**src/rtl/controlador_lectura_pixeles.sv**
```systemverilog
// controlador_lectura_pixeles
// Fetches ceil(num_pixels/4) words from word-aligned image memory, starting at
// base_addr. Each returned word is pushed into the pixel buffer. The block then
// waits until downstream has consumed every requested pixel before it pulses done.
//
// Ports
//   clk, reset          : rising-edge clock, synchronous active-low reset
//   start               : request, accepted only while idle
//   base_addr           : first word address, latched on an accepted start
//   num_pixels          : pixel count, latched on an accepted start
//   mem_addr, mem_read  : read request; mem_read is a Mealy strobe, issued in REQ when the buffer has room
//   mem_data_valid      : memory response strobe
//   mem_data_in         : memory response data
//   memory_data         : registered word to the buffer
//   save_mem_data       : one-cycle buffer write strobe
//   buffer_full         : back-pressure from the buffer, sampled only in REQ
//   read_pixel          : one pixel consumed downstream this cycle
//   busy                : high outside IDLE
//   done                : one-cycle completion pulse
//   error (option)      : sticky memory timeout flag
//
// Build option
//   LECTOR_TIMEOUT_EN   : adds a 255-cycle WAIT watchdog and the error output
module controlador_lectura_pixeles #(
    parameter int unsigned ADDR_BITS     = 16,
    parameter int unsigned MEM_WORD_BITS = 32,
    parameter int unsigned PIXEL_BITS    = 8,
    parameter int unsigned COUNT_BITS    = 20
) (
    input  logic                     clk,
    input  logic                     reset,
    input  logic                     start,
    input  logic [ADDR_BITS-1:0]     base_addr,
    input  logic [COUNT_BITS-1:0]    num_pixels,
    output logic [ADDR_BITS-1:0]     mem_addr,
    output logic                     mem_read,
    input  logic                     mem_data_valid,
    input  logic [MEM_WORD_BITS-1:0] mem_data_in,
    output logic [MEM_WORD_BITS-1:0] memory_data,
    output logic                     save_mem_data,
    input  logic                     buffer_full,
    input  logic                     read_pixel,
    output logic                     busy,
    output logic                     done
`ifdef LECTOR_TIMEOUT_EN
    ,
    output logic                     error
`endif
);

    localparam int unsigned PIX_PER_WORD = MEM_WORD_BITS / PIXEL_BITS;
    localparam int unsigned WORD_SHIFT   = $clog2(PIX_PER_WORD);

    typedef enum logic [2:0] {
        S_IDLE,
        S_REQ,
        S_WAIT,
        S_WRITE,
        S_DRAIN,
        S_DONE
    } state_t;

    state_t                   state_q, state_d;
    logic [ADDR_BITS-1:0]     addr_q, addr_d;
    logic [COUNT_BITS-1:0]    words_left_q, words_left_d;
    logic [COUNT_BITS-1:0]    pix_leidos_q, pix_leidos_d;
    logic [COUNT_BITS-1:0]    n_pix_q, n_pix_d;
    logic [MEM_WORD_BITS-1:0] mem_data_q, mem_data_d;
    logic                     save_q, save_d;
    logic                     busy_q, busy_d;
    logic                     done_q, done_d;
    logic                     mem_read_c;
    logic [COUNT_BITS-1:0]    words_c;
`ifdef LECTOR_TIMEOUT_EN
    logic [7:0]               wd_q, wd_d;
    logic                     error_q, error_d;
`endif

    // Words to fetch, rounded up; one extra bit keeps the +3 from overflowing
    assign words_c = COUNT_BITS'(({1'b0, num_pixels} + (COUNT_BITS+1)'(PIX_PER_WORD - 1)) >> WORD_SHIFT);

    // Next-state and datapath
    always_comb begin
        state_d      = state_q;
        addr_d       = addr_q;
        words_left_d = words_left_q;
        pix_leidos_d = pix_leidos_q;
        n_pix_d      = n_pix_q;
        mem_data_d   = mem_data_q;
        save_d       = 1'b0;
        mem_read_c   = 1'b0;
`ifdef LECTOR_TIMEOUT_EN
        wd_d         = wd_q;
        error_d      = error_q;
`endif

        // Consumed-pixel counter saturates at the requested count
        if (busy_q && read_pixel && (pix_leidos_q != n_pix_q)) begin
            pix_leidos_d = pix_leidos_q + COUNT_BITS'(1);
        end

        case (state_q)
            S_IDLE: begin
                if (start) begin
`ifdef LECTOR_TIMEOUT_EN
                    error_d = 1'b0;
`endif
                    if (num_pixels != '0) begin
                        addr_d       = base_addr;
                        words_left_d = words_c;
                        n_pix_d      = num_pixels;
                        pix_leidos_d = '0;
                        state_d      = S_REQ;
                    end else begin
                        state_d      = S_DONE;
                    end
                end
            end
            S_REQ: begin
                if (!buffer_full) begin
                    mem_read_c = 1'b1;
                    state_d    = S_WAIT;
`ifdef LECTOR_TIMEOUT_EN
                    wd_d       = '0;
`endif
                end
            end
            S_WAIT: begin
                if (mem_data_valid) begin
                    mem_data_d = mem_data_in;
                    save_d     = 1'b1;
                    state_d    = S_WRITE;
                end
`ifdef LECTOR_TIMEOUT_EN
                // 255th silent WAIT cycle: abandon the transfer
                else if (wd_q == 8'd254) begin
                    error_d = 1'b1;
                    state_d = S_IDLE;
                end else begin
                    wd_d = wd_q + 8'd1;
                end
`endif
            end
            S_WRITE: begin
                addr_d       = addr_q + ADDR_BITS'(1);
                words_left_d = words_left_q - COUNT_BITS'(1);
                state_d      = (words_left_q == COUNT_BITS'(1)) ? S_DRAIN : S_REQ;
            end
            S_DRAIN: begin
                // Include a pixel counted this cycle so completion is not delayed
                if (pix_leidos_d == n_pix_q) begin
                    state_d = S_DONE;
                end
            end
            S_DONE: begin
                state_d = S_IDLE;
            end
            default: begin
                state_d = S_IDLE;
            end
        endcase

        busy_d = (state_d != S_IDLE);
        done_d = (state_q == S_DONE);
    end

    // State and output registers
    always_ff @(posedge clk) begin
        if (!reset) begin
            state_q      <= S_IDLE;
            addr_q       <= '0;
            words_left_q <= '0;
            pix_leidos_q <= '0;
            n_pix_q      <= '0;
            mem_data_q   <= '0;
            save_q       <= 1'b0;
            busy_q       <= 1'b0;
            done_q       <= 1'b0;
`ifdef LECTOR_TIMEOUT_EN
            wd_q         <= '0;
            error_q      <= 1'b0;
`endif
        end else begin
            state_q      <= state_d;
            addr_q       <= addr_d;
            words_left_q <= words_left_d;
            pix_leidos_q <= pix_leidos_d;
            n_pix_q      <= n_pix_d;
            mem_data_q   <= mem_data_d;
            save_q       <= save_d;
            busy_q       <= busy_d;
            done_q       <= done_d;
`ifdef LECTOR_TIMEOUT_EN
            wd_q         <= wd_d;
            error_q      <= error_d;
`endif
        end
    end

    assign mem_addr      = addr_q;
    assign mem_read      = mem_read_c;
    assign memory_data   = mem_data_q;
    assign save_mem_data = save_q;
    assign busy          = busy_q;
    assign done          = done_q;
`ifdef LECTOR_TIMEOUT_EN
    assign error         = error_q;
`endif

endmodule
```
**config.mk**
```make
export PLATFORM = ihp-sg13g2
export DESIGN_NAME = controlador_lectura_pixeles
export DESIGN_NICKNAME = d
export VERILOG_FILES = /design/src/rtl/controlador_lectura_pixeles.sv
export SDC_FILE = /design/constraint.sdc
export NUM_CORES = 1
export LEC_CHECK = 0
export ABC_AREA = 1
export BUFFER_PORTS_ARGS = -buffer_cell sg13g2_buf_2
export CAP_MARGIN = 20
export CORE_MARGIN = 22
export CORE_UTILIZATION = 57
export DETAILED_ROUTE_END_ITERATION = 6
export GPL_TIMING_DRIVEN = 0
export PLACE_DENSITY_LB_ADDON = 0.1
export SLEW_MARGIN = 20
export SYNTH_ARGS = -nofsm -noshare
export SYNTH_HDL_FRONTEND = slang
export SYNTH_SLANG_ARGS = --single-unit
```
**constraint.sdc**
```tcl
create_clock -name clk -period 2.35 [get_ports clk]
set_input_delay 0.47 -clock clk [delete_from_list [all_inputs] [get_ports clk]]
set_output_delay 0.47 -clock clk [all_outputs]
set_load 0.1 [all_outputs]
```
; After elaboration in Yosys (flattened, before gate mapping)
; Index checks and enable logic that the tools add are counted.
[totals]
wordCells = 53
in_bits = 74
out_inout_bits = 52
ff_bits = 114
[op_classes]
muxes = 20
addsub = 4
n_eq_ne = 10
reduce_logical = 10
[ops]
columns = operator, n
row1 = $mux 20, 6
row2 = $pmux 20 s2, 1
row3 = $mux 16, 2
row4 = $pmux 16 s2, 1
row5 = $add 20x2->21 const B, 1
row6 = $add 20x1->20 const B, 1
row7 = $eq 20x1->1 const B, 1
row8 = $eq 20x20->1, 1
row9 = $ne 20x20->1, 1
row10 = $reduce_bool 20->1, 1
row11 = $sub 20x1->20 const B, 1
row12 = $mux 3, 6
row13 = $add 16x1->16 const B, 1
row14 = $pmux 3 s5, 1
row15 = $eq 3x2->1 const B, 2
row16 = $eq 3x3->1 const B, 2
row17 = $reduce_and 3->1, 2
row18 = $ne 2x2->1 const B, 2
row19 = $reduce_and 2->1, 2
row20 = $eq 3x1->1 const B, 1
row21 = $logic_not 3->1, 1
row22 = $mux 1, 3
row23 = $reduce_bool 3->1, 1
row24 = $logic_and 1x1->1, 2
row25 = $reduce_bool 2->1, 1

; Depth between registers and ports, before layout
; Gate-level depths: netlist of run 1.
[logic_depth]
ltp_word = 7
mapped_depth = 23
depth_no_buf = 21

; Worst setup path after synthesis of run 1
; OpenSTA, ideal clock, no wires.
[synth_timing]
path_type = register to register
start = reg addr_q[0], in the netlist mem_addr[0]
end = reg addr_q[15], in the netlist mem_addr[15]
path_slack_ns = 0.304
setup_ns = 0.126
t_arrival_ns = 1.920
t_required_ns = 2.224
stages_incl_launch_ff = 17
n_path_buf = 0
period_less_slack_ns = 2.046
cell_sequence = dfrbpq_1 nand2_1 nor2_1 nand3_1 nor3_1 nand2_1 nor2_1 nand2_1 nor2b_1 inv_1 nor2_1 nand2_1 nor2_1 nand2_1 xnor2_1 o21ai_1 a21oi_1
[synth_between]
elab_chain_len = 2
[synth_rtl]
columns = element, line_no
row1 = from (decl), 64  ; logic [ADDR_BITS-1:0] addr_q, addr_d;
row2 = from (signal assigned), 185  ; addr_q <= addr_d;
row3 = $add 16x1->16, 145  ; addr_d = addr_q + ADDR_BITS'(1);
row4 = $pmux 16 s2, 102  ; case (state_q)
; Every way passes these cells.
; A chain may end at the register's enable or synchronous reset.

; Final worst setup path of run 1
[layout_timing]
start = reg pix_leidos_q[0]
end = reg busy_q, in the netlist busy
[layout_between]
elab_chain_len = 7
word_cells_on_any_way = 8
classes_between = 1 x add/sub / 2 x eq/ne / 3 x mux / 2 x reduce/logical
[layout_rtl]
columns = element, line_no
row1 = from (decl), 66  ; logic [COUNT_BITS-1:0] pix_leidos_q, pix_leidos_d;
row2 = from (signal assigned), 187  ; pix_leidos_q <= pix_leidos_d;
row3 = branches (longest 2 deep; another with $add 20x1->20), n/a
row4 = $mux 20 *, 98  ; if (busy_q && read_pixel && (pix_leidos_q != n_pix_q)) begin
row5 = $eq 20x20->1 *, 151  ; if (pix_leidos_d == n_pix_q) begin
row6 = $mux 3 *, 151
row7 = $pmux 3 s5 *, 102
row8 = $reduce_bool 3->1 *, 163  ; busy_d = (state_d != S_IDLE);
row9 = to (signal assigned), 191  ; busy_q <= busy_d;
row10 = to (decl), 70  ; logic busy_q, busy_d;
; Every way passes the cells marked *.

==> metrics.md, run 1 <==
| Metric | Value |
|---|---|
| Relative slew slack | 80.54% |
| Clk buf depth | 3 |
| Wire length per cell | 24.24 um |
| Arr. time, crit path | approximately 2.6 ns |
| Status | complete, but fails checks |
| Via density | about 5.6 |
| Routed WL | around 29,000 um |
| Initial Utilization | about 60% |
| Worst reg2reg startpoint | pix_leidos_q[0] |
| Die span in x | 188.0 um |
| Most common cell in the synthesized netlist | a21oi_1 |
| Via Count | 6,712 |
| Initial drt markers | 401 |
| Pins over their fanout limit | 1 |
| Failing checks | max-fanout violations, negative setup slack |
| Antenna Cells | 0 |
| Max Slew Vio Count | 0 |
| Leakage power | 0.3760 uW |
| Layout Nets | roughly 1,300 |
| Max Fclk | 0.4253 GHz |
| Worst Hold Depth | 2 |
| Initial antenna violation count | 0 |
| Final instance count without filler cells | 1,194 |
| Syn Area/Cell | about 14 um2 |
| Area growth, synth to finish | 33.81% |
| Core area | approximately 20,000 um2 |
| CP Buf/Inv Count | 2 |
| Final setup viols | 1 |
| CTS sink cnt | around 110 |
| Period utilisation layout | 100.1% |
| Worst R2R Path Depth | 19 |
| Share of cells above drive strength 1 | 18.09% |
| Top-area cell type share of the netlist area | 47.25% |
| Min Hold Slack | 0.2824 ns |
| Minimum clock period | around 2.4 ns |
| Global Route Usage Sum | between 10% and 20% |
| Most frequent CP cell | nand2_1 |
| R2R setup slack | -0.002 ns |
| Sequential area share after synthesis | 47.25% |
| Number of synthesis warnings | 1 |
| Ranking of synthesized cells by area | dfrbpq_1 (47%), a21oi_1 (9.2%), o21ai_1 (6.8%), nand2_1 (5.6%), inv_1 (5.5%) |
| IO Pins | 126 |
| Clk Latency, worst-skew pair | 0.37 ns |
| First-pass GRT wire length | 43,370 um |
| Die Ht | 188.0 um |
| Pre-Repair DR Iteration Count | 5 |
| Residual DRC count | 0 |
| Crit path max fanout | 6 |
| Startpoint Class | register |
| Mapped Cells | 836 |
| WL Metal4 | approximately 2200 um |
| Detail Placement HPWL | 21,870 um |
| Final estimated routing congestion in global placement | 0.5680 |
| Final Instance Area | ~16,000 um2 |
| Final hold vios | 0 |
| Synth cell count leaders | a21oi_1 (120), inv_1 (119), dfrbpq_1 (114) |
| PortBufs | about 120 |
| Vias in the first global route | 6,459 |
| Count of cell types in the netlist | 32 |
| Tapcells | 0 |
| Post-Syn Area | 11,820 um2 |
| WL Metal3 | 11,570 um |
| Top delay family on crit path | simple AND/OR/NAND/NOR gates |
| Fill count | 852 |
| Clock slew at reported path FFs | 0.02 ns |
| Post-DRT Antenna Nets | 0 |
| Setup CP Type | reg -> reg |
| Peak VDD IR | 0.02040 V |
| Largest stage delay, worst path | around 0.27 ns |
| Post-route setup slack | -0.001551 ns |
| Die Area | 35,350 um2 |
| Synth Register Bits | between 100 and 150 |
| Hold Path Class | reg -> reg |
| CTS tree | done |
| Cell Chain, Critical Path | xor2_1 > nor2_1 > nand2_1 > nor2_1 > nand2_2 > buf_1 > nand4_1 > buf_2 > nor2_2 > nand3_1 > nor2_2 > xor2_1 > nor2_1 > nand2_1 > nor2_2 > nand2_2 > nand2_1 > nand2_2 > nand2_1 |
| WP data required | 2.59 ns |
| DRT Metal2 WL | 15,050 um |
| Max-cap violations | 0 |
| Dpl cells | 1,108 |
| Post-CTS Hold Fix Bufs | 0 |
| Crit path max-delay cell type | xor2_1 |
| CTS Root Cell | buf_8 |
| PD cells | 401.5 nW/um2 |
| Reg-to-reg critical path endpoint | busy |
| Total grt overflow | 0 |
| Total CTS buffers | a little under 50 |
| # rows | 37 |
| Post-synth top flop | dfrbpq_1 |
| Dpl cell area | 14,020 um2 |
| CP Capture Type | register |
| Clock skew | between 0.007 and 0.008 ns |
| Htree depth | 5 |
| Final Util | approximately four fifths |
| Largest net degree at the start of global routing | 17 |
| Cell taking the most area after synthesis | dfrbpq_1 |
| Hold EP | memory_data[13] |
| Beginning of the worst hold path | memory_data[13] |
| Worst-Margin Slew | 0.4880 ns |
==> how the worst max path moves through the flow <==
stage | from | endpoint | slack (ns) | depth (start not counted)
global route | pix_leidos_q[0] | busy | -0.14 | 19
global placement | num_pixels[0] | pix_leidos_q[18] | -0.25 | 11
floorplan | mem_addr[0] | mem_addr[15] | 0.30 | 16
CTS | pix_leidos_q[0] | busy | 0.08 | 21
finish | pix_leidos_q[0] | busy | -0.002 | 19
detailed placement | num_pixels[0] | pix_leidos_q[18] | -0.42 | 12
==> layout by cell type, fill, tap and decap left out, types with 15 or more instances in the layout <==
master,synthesis,routed
nor2_1,70,66
nor3_1,29,27
o21ai_1,88,88
nor2_2,12,16
xor2_1,15,15
a21oi_1,120,120
xnor2_1,30,30
buf_1,35,90
buf_16,0,16
inv_1,119,132
dfrbpq_1,114,114
nand2_1,91,87
nand3_1,26,26
buf_8,1,34
buf_2,2,129
tiehi,1,114
==> registers in the layout (all words and copies together) (netlist names) <==
| register | flops |
|---|---|
| pix_leidos_q | 20 |
| words_left_q | 20 |
| n_pix_q | 20 |
| state_q | 3 |
| mem_addr | 16 |
| done | 1 |
| memory_data | 32 |
| save_mem_data | 1 |
| busy | 1 |
==> layout make-up <==
type	instances	area, um2	share of cell area [%]
buffer	43	368.3	2.329
clock buffer	49	1504	9.509
clock inverter	14	76.20	0.4818
inverter	119	649.6	4.106
multi-input combinational	559	5256	33.23
sequential	114	5585	35.31
tie	114	827.4	5.231
timing repair buffer	182	1551	9.807
==> per-stage QoR <==
stage                     power, uW   TNS [ns]  worst slack, ns
after floorplan                3290          0           0.3043
after global placement         3462     -2.136          -0.2495
after detailed placement       3498     -6.240          -0.4178
after CTS                      6340          0          0.08336
after global routing           6545    -0.3252          -0.1428
final                          6350  -0.001551        -0.001551
==> layer usage <==
layer | vias up | track usage (%) | share of wire, %
Metal3 | 317 | 15.79 | 40
Metal2 | 2941 | 27.99 | 52
Metal5 | - | 0 | 0.52
Metal1 | 3435 | - | -
Metal4 | 19 | 0.4519 | 7.5
==> where the power goes <==
part           switching, uW  internal [uW]
logic                    474            211
registers               56.5           2770
clock network            803           2030
==> cells by family after synthesis <==
| group | share of synthesized area, % |
|---|---|
| other | 0.06140 |
| buffers and inverters | 8.596 |
| AO/OA/AOI/OAI | 17.74 |
| AND/OR/NAND/NOR | 20.83 |
| XOR/XNOR | 5.526 |
| flip-flops | 47.25 |
==> repair_timing <==
action,in CTS,in global routing
endpoints found under the setup margin,8,17
resized for setup,1,12
pin swaps,0,7
setup buffers,0,23
==> worst reg2reg max path: cells and delay by family, from the launching register on <==
kind          cells  stage delay (ns)
xor+xnor          2             0.36
flops             1             0.24
simple gates     15             1.41
buf+inv           2             0.20
(Power assumes the default switching activity.)
==> run 2, diff against run 1 <==
Settings changed: TNS_END_PERCENT set to 5.
==> metrics.md, run 2 (synthesis results as in run 1) <==
| Metric | Value |
|---|---|
| Status | complete, but fails checks |
| Failing checks | max-fanout violations |
| Vias in the first global route | 6,459 (unchanged) |
| Crit path max fanout | 6 (unchanged) |
| Routed WL | 28,260 um (-2.3%) |
| Most common cell after layout, fill and taps aside | inv_1 |
| RSZ-0062 raised after global routing | true |
| CP Capture Type | register |
| CTS sink cnt | 114 (unchanged) |
| Tapcells | 0 (unchanged) |
| Final hold vios | 0 (unchanged) |
| Beginning of the worst hold path | memory_data[13] |
| Clock skew | 0.007199 ns (+0.0001301 ns) |
| IO Pins | 126 (unchanged) |
| Max-cap violations | 0 (unchanged) |
| Peak VDD IR | 0.02154 V (+5.6%) |
| Final estimated routing congestion in global placement | 0.5680 (unchanged) |
| Relative slew slack | 80.65% (+0.11 points) |
| WP data required | 2.59 ns (about the same) |
| Fill count | 869 (+2.0%) |
| Clk Latency, worst-skew pair | 0.37 ns (about the same) |
| Largest net degree at the start of global routing | 17 (unchanged) |
| Arr. time, crit path | 2.55 ns (-0.04 ns) |
| Antenna Cells | 0 (unchanged) |
| Total CTS buffers | 49 (unchanged) |
| Die span in x | 188.0 um (unchanged) |
| Minimum clock period | 2.309 ns (-0.04264 ns) |
| CTS tree | done |
| Pre-Repair DR Iteration Count | 4 (-1) |
| Final setup viols | 0 (-1) |
| Min Hold Slack | 0.2824 ns (+0.000001000 ns) |
| Worst Hold Depth | 2 (unchanged) |
| First-pass GRT wire length | 43,370 um (unchanged) |
| Commonest cells after routing, fill and taps aside | inv_1 (132), buf_2 (127), a21oi_1 (120) |
| Htree depth | 5 (unchanged) |
| Dpl cell area | 14,020 um2 (unchanged) |
| Worst R2R Path Depth | 17 (-2) |
| Worst-Margin Slew | 0.4853 ns (-0.002699 ns) |
| Setup CP Type | reg -> reg |
| Leakage power | 0.3842 uW (+2.2%) |
| Hold Path Class | reg -> reg |
| CTS Root Cell | buf_8 |
| Startpoint Class | register |
| Hold EP | memory_data[13] |
| PortBufs | 123 (unchanged) |
| Die Area | 35,350 um2 (unchanged) |
| Clk buf depth | 3 (unchanged) |
| Die Ht | 188.0 um (unchanged) |
| Residual DRC count | 0 (unchanged) |
| Final Instance Area | 15,630 um2 (-1.2%) |
| Area growth, synth to finish | 32.25% |
| Period utilisation layout | 98.25% (-1.8 points) |
| # rows | 37 (unchanged) |
| Initial drt markers | 463 (+15%) |
| Worst reg2reg startpoint | pix_leidos_q[0] |
| Max Fclk | 0.4331 GHz (+1.8%) |
| Detail Placement HPWL | 21,870 um (unchanged) |
| Wire length per cell | 24.09 um (-0.59%) |
| Sum Neg Setup Slack | 0 ns (+0.001551 ns) |
| Reg-to-reg critical path endpoint | busy |
| Post-DRT Antenna Nets | 0 (unchanged) |
| Global Route Usage Sum | 10.69% (unchanged) |
| Largest register FFs | 32 (unchanged) |
| Initial antenna violation count | 0 (unchanged) |
| Clock slew at reported path FFs | 0.02 ns (about the same) |
| Via density | 5.598 (-0.41%) |
| Initial Utilization | 58.89% (unchanged) |
| R2R setup slack | 0.04 ns (+0.04 ns) |
| Share of cells above drive strength 1 | 17.65% (-0.44 points) |
| Pins over their fanout limit | 1 (unchanged) |
| Via Count | 6,567 (-2.2%) |
| Core area | 20,070 um2 (unchanged) |
| Total grt overflow | 0 (unchanged) |
| Layout Nets | 1,235 (-1.7%) |
| Max Slew Vio Count | 0 (unchanged) |
| PD cells | 405.2 nW/um2 (+0.92%) |
## run 2: cell count changes in the layout (fill, tap and decap cells not counted), sizes merged
cell / change
buf: -21
## run 2: routing by layer
metal / wire [um] / vias to the layer above / GRT usage, %
Metal4: 1696 / 12 / 0.4519
Metal5: 99 / - / 0
Metal1: - / 3392 / -
Metal3: 11490 / 271 / 15.79
Metal2: 14970 / 2892 / 27.99
## run 2: worst max-delay path, cell delays in order, from the launching register on
cell and delay [ns]:
dfrbpq_1 0.24, xor2_1 0.25, nor2_1 0.09, nand2_1 0.05, nor2_1 0.06, nand2_2 0.07, nand4_1 0.20, nor2_2 0.19
nand3_1 0.22, nor2_1 0.14, xor2_1 0.10, nor2_1 0.07, nand2_1 0.06, nor2_1 0.10, nand2_2 0.10, nand2_1 0.06
nand2_1 0.10, nand2_1 0.08
## run 2: repair_timing
item,4_1_cts,5_1_grt
pin swaps,0,3
gates resized for setup,1,5
setup endpoints to repair,8,17
setup buffers,0,2
hold buffers,0,0
## run 2: area by class of cell
| class | instances | area [um2] | share of cell area [%] |
|---|---|---|---|
| plain buffers | 43 | 368.3 | 2.356 |
| inverters | 119 | 649.6 | 4.155 |
| tie cells | 114 | 827.4 | 5.292 |
| flip-flops and latches | 114 | 5585 | 35.72 |
| multi-input cells | 559 | 5227 | 33.44 |
| clock buffers | 49 | 1504 | 9.622 |
| clock inverters | 14 | 76.20 | 0.4875 |
| repair buffers | 161 | 1395 | 8.925 |
## run 2: how the worst max path moves through the flow
stage                    startpoint               end  slack [ns]  cells past startpoint
CTS                 pix_leidos_q[0]              busy        0.08                     21
detailed placement    num_pixels[0]  pix_leidos_q[18]       -0.42                     12
global placement      num_pixels[0]  pix_leidos_q[18]       -0.25                     11
global route        pix_leidos_q[0]              busy       -0.12                     16
floorplan               mem_addr[0]      mem_addr[15]        0.30                     16
finish              pix_leidos_q[0]              busy        0.04                     17
## run 2: through the flow
step	util, %	power, uW	setup slack (ns)	instances
finish	77.88	6334	0.04109	1173
global route	77.88	6531	-0.1179	1173
CTS	77.73	6340	0.08336	1171
detailed placement	69.84	3498	-0.4178	1108
global placement	68.53	3462	-0.2495	1072
floorplan	-	3290	0.3043	949
## run 2: power breakdown
part	internal [uW]	switching (uW)	total [uW]
registers	2770	56.6	2830
logic	205	465	670
clock network	2030	802	2830
total	5010	1320	6330
